`src/rtl/instruction_prefetcher_pkg.sv`:
```
// Shared widths and the queue entry type for the instruction prefetcher.
package instruction_prefetcher_pkg;

  localparam int INST_BITS     = 16;
  localparam int ADDR_BITS     = 16;
  localparam int MEM_BYTE_BITS = 8;

  // One buffered instruction word tagged with its word address.
  typedef struct packed {
    logic [ADDR_BITS-1:0] pc;
    logic [INST_BITS-1:0] data;
  } inst_entry_t;

endpackage

```
`src/rtl/instruction_prefetcher_fifo.sv`:
```
// prefetch_fifo: DEPTH-entry register queue with push, pop, flush and an
// occupancy count. Push and pop may coincide at any count, including full;
// flush wins over both and leaves the queue empty.
module prefetch_fifo
  import instruction_prefetcher_pkg::*;
#(
  parameter int  DEPTH   = 3,
  parameter type entry_t = inst_entry_t,
  localparam int CW      = $clog2(DEPTH + 1)
) (
  input  logic          clk,
  input  logic          rst,
  input  logic          push,
  input  entry_t        push_entry,
  input  logic          pop,
  input  logic          flush,
  output entry_t        head,
  output logic [CW-1:0] count
);

  localparam int PW = $clog2(DEPTH);

  entry_t          mem_q [DEPTH];
  entry_t          mem_d [DEPTH];
  logic [PW-1:0]   rd_q, rd_d;
  logic [PW-1:0]   wr_q, wr_d;
  logic [CW-1:0]   count_q, count_d;
  logic            do_pop;

  // Pointer increment that wraps at DEPTH (DEPTH need not be a power of two).
  function automatic logic [PW-1:0] ptr_inc(input logic [PW-1:0] p);
    return (int'(p) == DEPTH - 1) ? '0 : p + PW'(1);
  endfunction

  // Next-state for storage, pointers and occupancy.
  always_comb begin
    mem_d   = mem_q;
    rd_d    = rd_q;
    wr_d    = wr_q;
    count_d = count_q;
    do_pop  = pop && (count_q != '0);
    if (push) begin
      mem_d[wr_q] = push_entry;
      wr_d        = ptr_inc(wr_q);
    end
    if (do_pop) begin
      rd_d = ptr_inc(rd_q);
    end
    count_d = count_q + CW'(push) - CW'(do_pop);
    if (flush) begin
      rd_d    = '0;
      wr_d    = '0;
      count_d = '0;
    end
  end

  // Queue state registers.
  always_ff @(posedge clk or posedge rst) begin
    if (rst) begin
      for (int i = 0; i < DEPTH; i++) begin
        mem_q[i] <= '0;
      end
      rd_q    <= '0;
      wr_q    <= '0;
      count_q <= '0;
    end else begin
      mem_q   <= mem_d;
      rd_q    <= rd_d;
      wr_q    <= wr_d;
      count_q <= count_d;
    end
  end

  assign head  = mem_q[rd_q];
  assign count = count_q;

endmodule

```
`src/rtl/instruction_prefetcher.sv`:
```
// instruction_prefetcher: issues word fetches to a byte-serial memory,
// assembles low/high byte pairs into 16-bit words and queues them, tagged
// with their address, for the decoder (valid/ready: a word moves when
// inst_valid and inst_ready are both high in the same cycle; the request
// side likewise moves on mem_req_valid & mem_req_ready).
// A request is only issued when queue slots cover every outstanding word,
// so a completed word can always be pushed.
// Optional build macro PREFETCH_BYPASS_EN: a word completing into an empty
// queue is shown on inst_* in the same cycle.
module instruction_prefetcher #(
  parameter int DEPTH           = 3,
  parameter int ADDR_BITS       = instruction_prefetcher_pkg::ADDR_BITS,
  parameter int MAX_OUTSTANDING = 2
) (
  input  logic                                                clk,
  input  logic                                                reset,
  input  logic                                                jump,
  input  logic [ADDR_BITS-1:0]                                jump_addr,
  output logic                                                mem_req_valid,
  input  logic                                                mem_req_ready,
  output logic [ADDR_BITS-1:0]                                mem_req_addr,
  input  logic                                                mem_resp_valid,
  input  logic [instruction_prefetcher_pkg::MEM_BYTE_BITS-1:0] mem_resp_data,
  output logic                                                inst_valid,
  output logic [instruction_prefetcher_pkg::INST_BITS-1:0]     inst_data,
  output logic [ADDR_BITS-1:0]                                inst_pc,
  input  logic                                                inst_ready
);

  import instruction_prefetcher_pkg::*;

  localparam int CW = $clog2(DEPTH + 1);
  localparam int OW = $clog2(MAX_OUTSTANDING + 1);

  // Entry type sized by this instance's address width.
  typedef struct packed {
    logic [ADDR_BITS-1:0] pc;
    logic [INST_BITS-1:0] data;
  } entry_t;

  logic [ADDR_BITS-1:0]     fetch_pc_q, fetch_pc_d;
  logic [ADDR_BITS-1:0]     word_pc_q, word_pc_d;
  logic [OW-1:0]            outstanding_q, outstanding_d;
  logic [OW-1:0]            stale_q, stale_d;
  logic                     phase_q, phase_d;
  logic [MEM_BYTE_BITS-1:0] low_q, low_d;

  logic          accept, complete, word_push, head_valid;
  logic          fifo_push, fifo_pop;
  entry_t        new_entry, fifo_head, head_sel;
  logic [CW-1:0] fifo_count;

  // Request credit, byte completion and decoder-facing head selection.
  always_comb begin
    mem_req_valid = ((int'(fifo_count) + int'(outstanding_q)) < DEPTH) &&
                    (int'(outstanding_q) < MAX_OUTSTANDING) && !jump && !reset;
    mem_req_addr  = fetch_pc_q;
    accept        = mem_req_valid && mem_req_ready;
    complete      = mem_resp_valid && phase_q;
    // A word completing on a jump cycle or while stale words remain is discarded.
    word_push     = complete && !jump && (stale_q == '0);
    new_entry     = '{pc: word_pc_q, data: {mem_resp_data, low_q}};
    head_valid    = (fifo_count != '0);
    fifo_pop      = head_valid && inst_ready;
`ifdef PREFETCH_BYPASS_EN
    inst_valid    = head_valid || word_push;
    head_sel      = head_valid ? fifo_head : new_entry;
    fifo_push     = word_push && !(!head_valid && inst_ready);
`else
    inst_valid    = head_valid;
    head_sel      = fifo_head;
    fifo_push     = word_push;
`endif
    inst_data     = inst_valid ? head_sel.data : '0;
    inst_pc       = inst_valid ? head_sel.pc : '0;
  end

  // Next-state for fetch/word pointers, credit, stale count and byte phase.
  always_comb begin
    fetch_pc_d    = fetch_pc_q;
    word_pc_d     = word_pc_q;
    outstanding_d = outstanding_q + OW'(accept) - OW'(complete);
    stale_d       = stale_q;
    phase_d       = phase_q;
    low_d         = low_q;
    if (mem_resp_valid) begin
      if (!phase_q) begin
        low_d   = mem_resp_data;
        phase_d = 1'b1;
      end else begin
        phase_d = 1'b0;
      end
    end
    if (jump) begin
      // Every word still owed by memory becomes stale; the one completing now
      // is dropped directly. The byte phase carries on untouched.
      fetch_pc_d = jump_addr;
      word_pc_d  = jump_addr;
      stale_d    = outstanding_q - OW'(complete);
    end else begin
      if (accept) begin
        fetch_pc_d = fetch_pc_q + ADDR_BITS'(1);
      end
      if (word_push) begin
        word_pc_d = word_pc_q + ADDR_BITS'(1);
      end
      if (complete && (stale_q != '0)) begin
        stale_d = stale_q - OW'(1);
      end
    end
  end

  // Control state registers.
  always_ff @(posedge clk or posedge reset) begin
    if (reset) begin
      fetch_pc_q    <= '0;
      word_pc_q     <= '0;
      outstanding_q <= '0;
      stale_q       <= '0;
      phase_q       <= 1'b0;
      low_q         <= '0;
    end else begin
      fetch_pc_q    <= fetch_pc_d;
      word_pc_q     <= word_pc_d;
      outstanding_q <= outstanding_d;
      stale_q       <= stale_d;
      phase_q       <= phase_d;
      low_q         <= low_d;
    end
  end

  prefetch_fifo #(
    .DEPTH   (DEPTH),
    .entry_t (entry_t)
  ) fifo (
    .clk        (clk),
    .rst        (reset),
    .push       (fifo_push),
    .push_entry (new_entry),
    .pop        (fifo_pop),
    .flush      (jump),
    .head       (fifo_head),
    .count      (fifo_count)
  );

endmodule

```
`config.mk`:
```
export PLATFORM = asap7
export DESIGN_NAME = instruction_prefetcher
export DESIGN_NICKNAME = d
export VERILOG_FILES = /design/src/rtl/instruction_prefetcher_pkg.sv /design/src/rtl/instruction_prefetcher_fifo.sv /design/src/rtl/instruction_prefetcher.sv
export SDC_FILE = /design/constraint.sdc
export NUM_CORES = 1
export LEC_CHECK = 0
export BUFFER_PORTS_ARGS = -buffer_cell BUFx4_ASAP7_75t_R
export CORE_MARGIN = 1
export CORE_UTILIZATION = 60
export CORNER = TC
export CTS_CLUSTER_DIAMETER = 30
export DETAILED_ROUTE_END_ITERATION = 10
export GPL_TIMING_DRIVEN = 1
export PLACE_DENSITY = 0.82
export SLEW_MARGIN = 20
export SYNTH_ARGS = -nofsm -noshare
export SYNTH_HDL_FRONTEND = slang
export SYNTH_SLANG_ARGS = --single-unit
```
`constraint.sdc`:
```
# times in ps, capacitances in fF
create_clock -name clk -period 680 [get_ports clk]
set_input_delay 68 -clock clk [delete_from_list [all_inputs] [get_ports clk]]
set_output_delay 68 -clock clk [all_outputs]
set_load 2 [all_outputs]
```
==> summary.md, run 1 <==
| Metric | Value |
|---|---|
| Power share of the clock group | 24.4% |
| Ant. Diodes | 0 |
| Status | complete, no violations |
| Share of synthesized area occupied by flip-flops and latches | 47.50% |
| Critical Path RT | 612 ps |
| CTS tree | built |
| CTS buffer count | 17 |
| Number of max-slew violations in the final report | 0 |
| Worst-skew pair later-pin latency | 84 ps |
| Avg Cell Area, Syn | 0.1491 um^2 |
| Net switching power | 313.5 uW |
| Clock transition at path regs | 16 ps |
| Nets | 1010 |
| Timing-limited maximum frequency | 2147 MHz |
| Total Wirelength | 2184 um |
| Worst reg2reg setup slack | 286 ps |
| DR DRC count | 0 |
| Overall global routing resource usage | 10.64% |
| Internal Power | 665.5 uW |
| Setup TNS Final | 0 ps |
| Largest net degree at the start of global routing | 117 |
| VDD IR-drop max | 2.975 mV |
| Number of rows created at floorplan | 51 |
| Total of warnings raised by yosys | 1 |
| Critical path arrival | 398 ps |
| Sw frac | 32.02% |
| Mapped Area | 117.3 um^2 |
| Final weighted congestion of routability-driven global placement | 0.5540 |
| Via count | 7796 |
| Sort of element at the start of the critical path | flop |
| Total overflow reported by the global router | 0 |
| Clock period minus worst slack | 465.8 ps |
| CP Class | reg -> out |
| Relative area change from synthesis to final layout | 15.97% |
| Share of power burned in combinational logic | 36.3% |
| Ratio of cells with drive above 1 in the final layout | 34.04% |
| Number of cells upsized or downsized after cts | 0 |
| Initial core utilization | 61.16% |
| Worst Hold Margin | 7.618 ps |
| Placed cell area | 131.0 um^2 |
| Period utilisation layout | 68.50% |
| Slew of the pin with the lowest slew margin | 295.8 ps |
| Width of the chip | 15.98 um |
| Critical path capture point type | output port |
| CP startpoint | fifo.rd_q[1] |
| Sum of internal, switching and leakage power | 979.2 uW |
| Layout Cell Area excl Fill | 136.1 um^2 |
| Full die area | 255.5 um^2 |
| Detailed Routing Iterations Pass 1 | 4 |
| Hold WC Path Type | in -> async |
| Sequential group share of total power | 39.4% |
| Sink count of the clock tree | 147 |
| Global-route wire length before repair | 3594 um |
| Worst clock skew | 5.826 ps |
| DIE HEIGHT | 15.98 um |
| Leakage dissipation | 0.1051 uW |
| Count of antenna-violating nets left after detailed routing | 0 |
| Setup-failing EPs final | 0 |
| Worst relative slew slack | 7.570% |
| Number of different library cells in the post-synthesis netlist | 28 |
| Number of storage elements in the synthesis netlist | 147 |
| Routed vias/inst | 7.139 |
| Maximum level of the CTS H-tree | 4 |
| Starting DRT DRC Count | 226 |
| Number of buffers inserted by hold repair at cts | 0 |
| Quantity of I/O buffers inserted on ports | 79 |
| Launching point of the worst reg2reg path | phase_q |
| Floorplan Core Area | 191.8 um^2 |
| Largest driver fanout on the critical path | 51 |
| Cells on worst reg2reg path | 5 |
| Number of top-level pins | 80 |
| Power per Cell Area | 7196 nW/um^2 |
| Reg-to-Reg End | fifo.mem_q[79] |
| Post CTS Setup Buffer Count | 0 |
| Via count of the first global-routing pass | 7256 |
| Number of maximum-capacitance constraint violations | 0 |
| Unrepaired setup endpoints after global routing | false |
| DPL Wire Length | 1431 um |
| Master cell of the clock root buffer | BUFx4 |
| Fin. Hold Viols | 0 |
| Largest buffer count on any clock path | 2 |
| Wire length per cell | 2.000 um |
| Cells after Synth | 787 |
[worst max-delay path by stage]
stage,end,slack [ps],depth (start not counted)
2_1_floorplan,fifo.count[0],214,1
5_1_grt,inst_pc[10],198,4
6_report,inst_pc[10],214,4
3_3_place_gp,fifo.mem_q[61],240,6
3_5_place_dp,fifo.mem_q[27],232,6
4_1_cts,inst_pc[6],217,4
[worst max-delay path, cell delays in order (launching register included)]
cell and delay, ps:
DFFASRHQNx1 118, BUFx6f 66, OA211x2 63, OA21x2 25
BUFx4 27
[routing by layer]
| layer | vias up | GRT usage, % | wire (um) | part of all wire, % |
|---|---|---|---|---|
| M1 | 2897 | - | - | - |
| M2 | 4338 | 25.38 | 782 | 36 |
| M3 | 494 | 21.38 | 1114 | 51 |
| M4 | 67 | 2.767 | 226 | 10 |
| M5 | 0 | 2.747 | 60 | 2.7 |
| M6 | 0 | 0 | 0 | 0 |
| M7 | - | 0 | 0 | 0 |
[cell usage after synthesis]
master / instances / area [um^2]
DFFASRHQNx1: 147 / 55.72
NAND2x1: 95 / 8.311
OA21x2: 91 / 9.287
AND2x2: 67 / 5.861
INVx1: 63 / 2.756
AOI21x1: 51 / 5.949
BUFx2: 51 / 3.718
AO21x1: 42 / 3.674
OA211x2: 33 / 3.849
NOR3x1: 31 / 4.972
OR4x1: 16 / 1.633
OAI21x1: 12 / 1.400
XOR2x2: 11 / 1.764
AND3x1: 10 / 0.8748
OR3x1: 10 / 0.8748
XNOR2x2: 10 / 1.604
AO32x1: 9 / 1.050
NOR2x1: 8 / 0.6998
OR2x2: 7 / 0.6124
AND4x1: 5 / 0.5103
OR5x1: 5 / 0.5832
BUFx3: 3 / 0.2624
BUFx6f: 3 / 0.4374
AND5x1: 2 / 0.2333
AO221x1: 2 / 0.2916
AO31x2: 1 / 0.2333
BUFx5: 1 / 0.1166
TIEHIx1: 1 / 0.04374
[cell usage in the layout, fill, tap and decap left out, types with 11 or more instances in the layout]
cell type and n:
AOI21x1 51, DFFASRHQNx1 147, OA211x2 33, OAI21x1 12
AO21x1 42, BUFx4 80, AND2x2 67, BUFx10 19
OR4x1 16, NOR3x1 31, OA21x2 91, NAND2x1 95
XOR2x2 11, INVx1 61, TIEHIx1 147
[cell families (layout without fill, tap and decap cells)]
logic type      Yosys count  in the layout  share of synthesized area [%]
simple gates            256            256                          21.45
compound gates          241            241                          21.93
flops                   147            147                          47.50
buf+inv                 121            178                          6.213
xor+xnor                 21             21                          2.871
other cells               1            147                        0.03728
[registers in the layout (all words and copies together) (netlist names)]
name	count
word_pc_q	16
fifo.count	2
mem_req_addr	16
phase_q	1
fifo.wr_q	2
low_q	8
stale_q	2
fifo.rd_q	2
outstanding_q	2
fifo.mem_q	96
[metrics by stage]
step	setup WS, ps	std cells	util, %
after floorplan	213.8	933	-
after global placement	240.3	1063	68.29
after detailed placement	232.0	1063	68.29
after CTS	217.3	1092	70.92
after global routing	198.4	1092	70.92
final	214.2	1092	70.92
[power groups by stage]
stage / clock [uW] / sequential (uW) / combinational [uW]
6_report: 239 / 385 / 355
5_1_grt: 248 / 389 / 373
4_1_cts: 239 / 385 / 357
3_5_place_dp: 0 / 390 / 355
3_3_place_gp: 0 / 388 / 352
2_1_floorplan: 0 / 378 / 289
[layout make-up]
cell class,instances,area [um^2]
Clock buffer,27,4.899
Clock inverter,2,0.1604
Fill cell,968,55.78
Inverter,63,2.814
Multi-Input combinational cell,518,54.27
Sequential cell,147,55.72
Tap cell,102,2.974
Tie cell,147,6.430
Timing Repair Buffer,86,8.792
No activity file was read; power rests on OpenSTA's default activity.
==> run 2: changes to the inputs <==
- CORE_UTILIZATION: 60 -> 54
- PLACE_DENSITY: 0.82 -> 0.78
- clock period: 680 -> 380 ps (I/O delays scaled with it)
==> run 2 against run 1 <==
Utilization fell by 5.3 points. First-iteration DRC count fell by 6.2%. Critical path type unchanged. Final cell count rose by 5.6%. Combinational power rose by 85%. Final area rose by 3.3%.
==> summary.md, run 2 (synthesis results as in run 1) <==
| Metric | Value |
|---|---|
| Cell with the largest stage delay on the worst path | DFFASRHQNx1 (unchanged) |
| Count of antenna-violating nets left after detailed routing | 0 (unchanged) |
| Width of the chip | 16.74 um (was 15.98 um) |
| Number of max-slew violations in the final report | 0 (unchanged) |
| Routed vias/inst | 7.114 (was 7.139) |
| Worst clock skew | 7.041 ps (was 5.826 ps) |
| Overall global routing resource usage | 10.17% (was 10.64%) |
| Placed cell area | 132.8 um^2 (was 131.0 um^2) |
| Largest net degree at the start of global routing | 67 (was 117) |
| Final weighted congestion of routability-driven global placement | 0.5399 (was 0.5540) |
| Clock transition at path regs | 16 ps (about the same) |
| Via count | 8203 (was 7796) |
| Sink count of the clock tree | 147 (unchanged) |
| Worst-skew pair later-pin latency | 87 ps (was 84 ps) |
| Leakage dissipation | 0.1115 uW (was 0.1051 uW) |
| Hold WC Path Type | in -> reg (was in -> async) |
| Relative area change from synthesis to final layout | 19.85% (was 15.97%) |
| DIE HEIGHT | 16.74 um (was 15.98 um) |
| Pre-CTS setup slack | 70.83 ps (was 232.0 ps) |
| Critical path capture point type | output port (unchanged) |
| Critical Path RT | 342 ps (was 612 ps) |
| Number of maximum-capacitance constraint violations | 0 (unchanged) |
| Number of rows created at floorplan | 54 (was 51) |
| CP Class | reg -> out (unchanged) |
| Largest driver fanout on the critical path | 66 (was 51) |
| Power per Cell Area | 12500 nW/um^2 (was 7196 nW/um^2) |
| Timing-limited maximum frequency | 2665 MHz |
| Worst relative slew slack | 40.63% (was 7.570%) |
| Fin. Hold Viols | 0 (unchanged) |
| Setup TNS Final | 0 ps (unchanged) |
| Clock period minus worst slack | 375.3 ps |
| Nets | 1062 (was 1010) |
| Largest buffer count on any clock path | 2 (unchanged) |
| Ant. Diodes | 0 (unchanged) |
| Critical path buffer and inverter count | 2 (unchanged) |
| Slew of the pin with the lowest slew margin | 190.0 ps (was 295.8 ps) |
| Setup WS post-layout | 4.717 ps (was 214.2 ps) |
| Via count of the first global-routing pass | 7428 (was 7256) |
| Launching point of the worst reg2reg path | phase_q (unchanged) |
| Global-route wire length before repair | 3711 um (was 3594 um) |
| Commonest non-fill, non-tap cells in the layout | 147 x DFFASRHQNx1, 147 x TIEHIx1, 95 x NAND2x1 (unchanged) |
| Starting DRT DRC Count | 212 (was 226) |
| Critical path arrival | 337 ps (was 398 ps) |
| Setup-failing EPs final | 0 (unchanged) |
| Number of flip-flops under the largest register name | 96 (unchanged) |
| Total Wirelength | 2289 um (was 2184 um) |
| DR DRC count | 0 (unchanged) |
| CTS tree | built (unchanged) |
| Cell family with the largest share of critical-path delay | buffers and inverters (was flip-flops) |
| Initial core utilization | 54.79% (was 61.16%) |
| Ratio of cells with drive above 1 in the final layout | 37.51% (was 34.04%) |
| Most flop-heavy register | fifo.mem_q (unchanged) |
| CP startpoint | fifo.rd_q[0] (was fifo.rd_q[1]) |
| Detailed Routing Iterations Pass 1 | 3 (was 4) |
| Unrepaired setup endpoints after global routing | false (unchanged) |
| CTS buffer count | 17 (unchanged) |
| Maximum level of the CTS H-tree | 4 (unchanged) |
| DPL Wire Length | 1500 um (was 1431 um) |
| Wire length per cell | 1.985 um (was 2.000 um) |
| Critical-path cell list | BUFx6f, NAND2x1, OA211x2, OA21x2, BUFx4 (was BUFx6f, OA211x2, OA21x2, BUFx4) |
| Status | complete, no violations (unchanged) |
| Hold Path Origin | jump_addr[5] |
| Floorplan Core Area | 214.2 um^2 (was 191.8 um^2) |
| Sort of element at the start of the critical path | flop (unchanged) |
| Period utilisation layout | 98.76% |
| Longest individual stage delay on the worst path | 72 ps (was 118 ps) |
| Total overflow reported by the global router | 0 (unchanged) |
| VDD IR-drop max | 4.131 mV (was 2.975 mV) |
| Master cell of the clock root buffer | BUFx4 (unchanged) |
| Quantity of I/O buffers inserted on ports | 79 (unchanged) |
| Full die area | 280.2 um^2 (was 255.5 um^2) |
| Layout Cell Area excl Fill | 140.6 um^2 (was 136.1 um^2) |
| Number of top-level pins | 80 (unchanged) |
run 2: cell count changes in the layout (fill, tap and decap cells not counted), moves of 3 or more:
cell,before,now
BUFx2,3,37
BUFx3,5,15
BUFx6f,2,9
INVx3,1,4
INVx4,2,5
run 2: metal layers:
metal	wire length [um]	vias to the layer above	global-route usage (%)	share of wire, %
M7	0	-	0	0
M6	0	0	0	0
M5	58	2	2.449	2.5
M4	227	72	2.559	9.9
M3	1158	516	20.53	51
M2	844	4609	24.41	37
M1	-	3004	-	-
run 2: area by class of cell:
class | count | area, um^2
multi-input combinational | 518 | 54.27
tap | 108 | 3.149
inverter | 63 | 2.829
timing repair buffer | 138 | 13.24
tie | 147 | 6.430
clock inverter | 10 | 0.9040
clock buffer | 22 | 4.068
fill | 1105 | 73.54
sequential | 147 | 55.72
run 2: worst min-delay path, stage by stage:
cell and delay (ps):
BUFx2 15, BUFx4 24, NAND2x1 17, OAI21x1 10
run 2: repair_timing:
action	CTS	global route
hold buffers	29	6
endpoints found under the hold margin	125	10
setup endpoints to repair	28	5
pin swaps	0	0
setup buffers	2	0
gates resized for setup	0	1
run 2: worst paths after layout:
path / end / slack (ps) / cells past startpoint
worst max register to register: fifo.mem_q[43] / 61 / 4
max in group asynchronous: fifo.mem_q[36] / 229 / 5
min in group asynchronous: word_pc_q[0] / 14 / 4
worst min-delay path: mem_req_addr[5] / 3 / 4
worst max-delay path: inst_pc[14] / 5 / 5
worst min register to register: fifo.mem_q[84] / 58 / 1
run 2: stage by stage:
step / utilization [%] / instances / power (uW) / hold WS (ps)
global placement: 62.03 / 1084 / 1336 / 58.12
finish: 65.66 / 1153 / 1758 / 3.019
floorplan: - / 933 / 1192 / 45.14
global route: 65.66 / 1153 / 1817 / 0.1008
CTS: 65.45 / 1147 / 1761 / 0.3525
detailed placement: 62.03 / 1084 / 1343 / 58.89
run 2: power breakdown:
part	total (uW)	internal, uW	switching (uW)
clock network	417	230	187
registers	685	574	111
logic	655	367	288
==> run 3: changes to the inputs <==
- BUFFER_PORTS_ARGS: -buffer_cell BUFx4_ASAP7_75t_R -> unset
- CORE_UTILIZATION: 54 -> 57
- DONT_BUFFER_PORTS: unset -> 1
==> run 3 against run 2 <==
First-iteration DRC count rose by 0.94%. Count of clock-buffer cells in the layout fell by 3. Total power decreased by 4.2%. Sequential share of layout area grew 1.1 points. Flip-flop and latch count did not move. Critical path depth fell by 1. Worst setup slack improved by 25 ps. Final cell count decreased by 2.2%. Hold slack improved by 2.9 ps. Final area shrank 2.7%. Clock skew is 1.2 ps lower. Critical path type unchanged. Largest cell class unchanged. Largest power group unchanged.
==> summary.md, run 3 (synthesis results as in run 1) <==
| Metric | Value |
|---|---|
| Clock period minus worst slack | 350.4 ps (was 375.3 ps) |
| Number of max-slew violations in the final report | 0 (unchanged) |
| Quantity of I/O buffers inserted on ports | 0 (was 79) |
| Relative area change from synthesis to final layout | 16.62% (was 19.85%) |
| Worst relative slew slack | 50.35% (was 40.63%) |
| Fin. Hold Viols | 0 (unchanged) |
| Wire length per cell | 2.033 um (was 1.985 um) |
| Total overflow reported by the global router | 0 (unchanged) |
| Total Wirelength | 2293 um (was 2289 um) |
| Width of the chip | 16.35 um (was 16.74 um) |
| Floorplan Core Area | 200.9 um^2 (was 214.2 um^2) |
| Via count | 8117 (was 8203) |
| Detailed Routing Iterations Pass 1 | 4 (was 3) |
| Number of top-level pins | 80 (unchanged) |
| Number of rows created at floorplan | 52 (was 54) |
| Worst Hold Margin | 5.884 ps (was 3.019 ps) |
| Critical Path RT | 342 ps (about the same) |
| Worst clock skew | 5.855 ps (was 7.041 ps) |
| Setup-failing EPs final | 0 (unchanged) |
| Commonest non-fill, non-tap cells in the layout | 147 x DFFASRHQNx1, 147 x TIEHIx1, 96 x BUFx2 (was 147 x DFFASRHQNx1, 147 x TIEHIx1, 95 x NAND2x1) |
| Hold Path Origin | jump_addr[5] (unchanged) |
| Count of antenna-violating nets left after detailed routing | 0 (unchanged) |
| Largest net degree at the start of global routing | 67 (unchanged) |
| Ant. Diodes | 0 (unchanged) |
| Worst-skew pair later-pin latency | 86 ps (was 87 ps) |
| Critical path arrival | 312 ps (was 337 ps) |
| Ratio of cells with drive above 1 in the final layout | 36.23% (was 37.51%) |
| VDD IR-drop max | 3.754 mV (was 4.131 mV) |
| Final weighted congestion of routability-driven global placement | 0.5637 (was 0.5399) |
| Sort of element at the start of the critical path | flop (unchanged) |
| Timing-limited maximum frequency | 2854 MHz (was 2665 MHz) |
| Most flop-heavy register | fifo.mem_q (unchanged) |
| DR DRC count | 0 (unchanged) |
| Number of flip-flops under the largest register name | 96 (unchanged) |
| Total instance count after detailed placement | 998 (was 1084) |
| Largest driver fanout on the critical path | 66 (unchanged) |
| CP startpoint | fifo.rd_q[0] (unchanged) |
| Global-route wire length before repair | 3650 um (was 3711 um) |
| Clock transition at path regs | 16 ps (about the same) |
| Critical path capture point type | output port (unchanged) |
| Number of cells upsized or downsized after cts | 0 (unchanged) |
| Maximum level of the CTS H-tree | 4 (unchanged) |
| Leakage dissipation | 0.1028 uW (was 0.1115 uW) |
| Overall global routing resource usage | 10.63% (was 10.17%) |
| Cell with the largest stage delay on the worst path | DFFASRHQNx1 (unchanged) |
| Routed vias/inst | 7.196 (was 7.114) |
| Power per Cell Area | 12310 nW/um^2 (was 12500 nW/um^2) |
| Post CTS Setup Buffer Count | 0 (was 2) |
| Nets | 1041 (was 1062) |
| Status | complete, no violations (unchanged) |
| CP Class | reg -> out (unchanged) |
| Largest buffer count on any clock path | 2 (unchanged) |
| DPL Wire Length | 1446 um (was 1500 um) |
| Master cell of the clock root buffer | BUFx4 (unchanged) |
| Initial core utilization | 58.40% (was 54.79%) |
| Setup TNS Final | 0 ps (unchanged) |
| Longest individual stage delay on the worst path | 68 ps (was 72 ps) |
| CTS tree | built (unchanged) |
| Unrepaired setup endpoints after global routing | false (unchanged) |
| Critical-path cell list | BUFx6f, NAND2x1, OA211x2, OA21x2 (was BUFx6f, NAND2x1, OA211x2, OA21x2, BUFx4) |
| Starting DRT DRC Count | 214 (was 212) |
| Full die area | 267.2 um^2 (was 280.2 um^2) |
| Number of buffers inserted by hold repair at cts | 94 (was 29) |
| Slew of the pin with the lowest slew margin | 158.9 ps (was 190.0 ps) |
| CTS buffer count | 17 (unchanged) |
| Launching point of the worst reg2reg path | fifo.count[0] (was phase_q) |
| Final instance count without filler cells | 1128 (was 1153) |
| Number of maximum-capacitance constraint violations | 0 (unchanged) |
| Hold WC Path Type | in -> reg (unchanged) |
| DIE HEIGHT | 16.35 um (was 16.74 um) |
| Period utilisation layout | 92.20% (was 98.76%) |
| Sink count of the clock tree | 147 (unchanged) |
| Via count of the first global-routing pass | 7413 (was 7428) |
## run 3: final cells by class
| type | count | area [um^2] |
|---|---|---|
| Clock inverter | 13 | 1.414 |
| Sequential cell | 147 | 55.72 |
| Fill cell | 1029 | 64.09 |
| Multi-Input combinational cell | 518 | 54.27 |
| Clock buffer | 19 | 3.776 |
| Tap cell | 104 | 3.033 |
| Inverter | 63 | 2.814 |
| Tie cell | 147 | 6.430 |
| Timing Repair Buffer | 117 | 9.360 |
## run 3: final timing paths
kind / depth (start not counted) / endpoint / slack (ps)
max in group asynchronous: 6 / fifo.mem_q[47] / 257
min in group asynchronous: 5 / fifo.mem_q[31] / 18
hold / removal: 5 / word_pc_q[5] / 6
setup reg to reg: 6 / mem_req_addr[5] / 51
setup / recovery: 4 / inst_data[2] / 30
hold reg to reg: 1 / fifo.mem_q[86] / 58
## run 3: metrics by stage
| stage | setup WS (ps) | util (%) | total power (uW) | instance area, um^2 |
|---|---|---|---|---|
| after floorplan | 90.20 | - | 1192 | 123.7 |
| after global placement | 78.66 | 61.80 | 1233 | 124.2 |
| after detailed placement | 75.71 | 61.80 | 1242 | 124.2 |
| after CTS | 32.62 | 67.79 | 1687 | 136.2 |
| after global routing | 19.04 | 68.10 | 1739 | 136.8 |
| final | 29.63 | 68.10 | 1685 | 136.8 |
## run 3: where the power goes
group	leakage (uW)	internal, uW	switching, uW
combinational	0.0690	302	277
clock	0.00709	223	195
sequential	0.0268	574	113
## run 3: per-layer routing
| layer | vias up | global-route usage (%) | wire length (um) |
|---|---|---|---|
| M7 | - | 0 | 0 |
| M2 | 4529 | 24.60 | 810 |
| M1 | 2962 | - | - |
| M3 | 550 | 21.57 | 1147 |
| M4 | 76 | 3.248 | 265 |
| M6 | 0 | 0 | 0 |
| M5 | 0 | 2.773 | 69 |
## run 3: worst max-delay path, delay by kind of cell (launching register included)
kind                   cells  cell delay, ps
DFF                        1              68
AOI/OAI and AO/OA          2              57
buffers and inverters      1              50
and+or+nand+nor            1              32
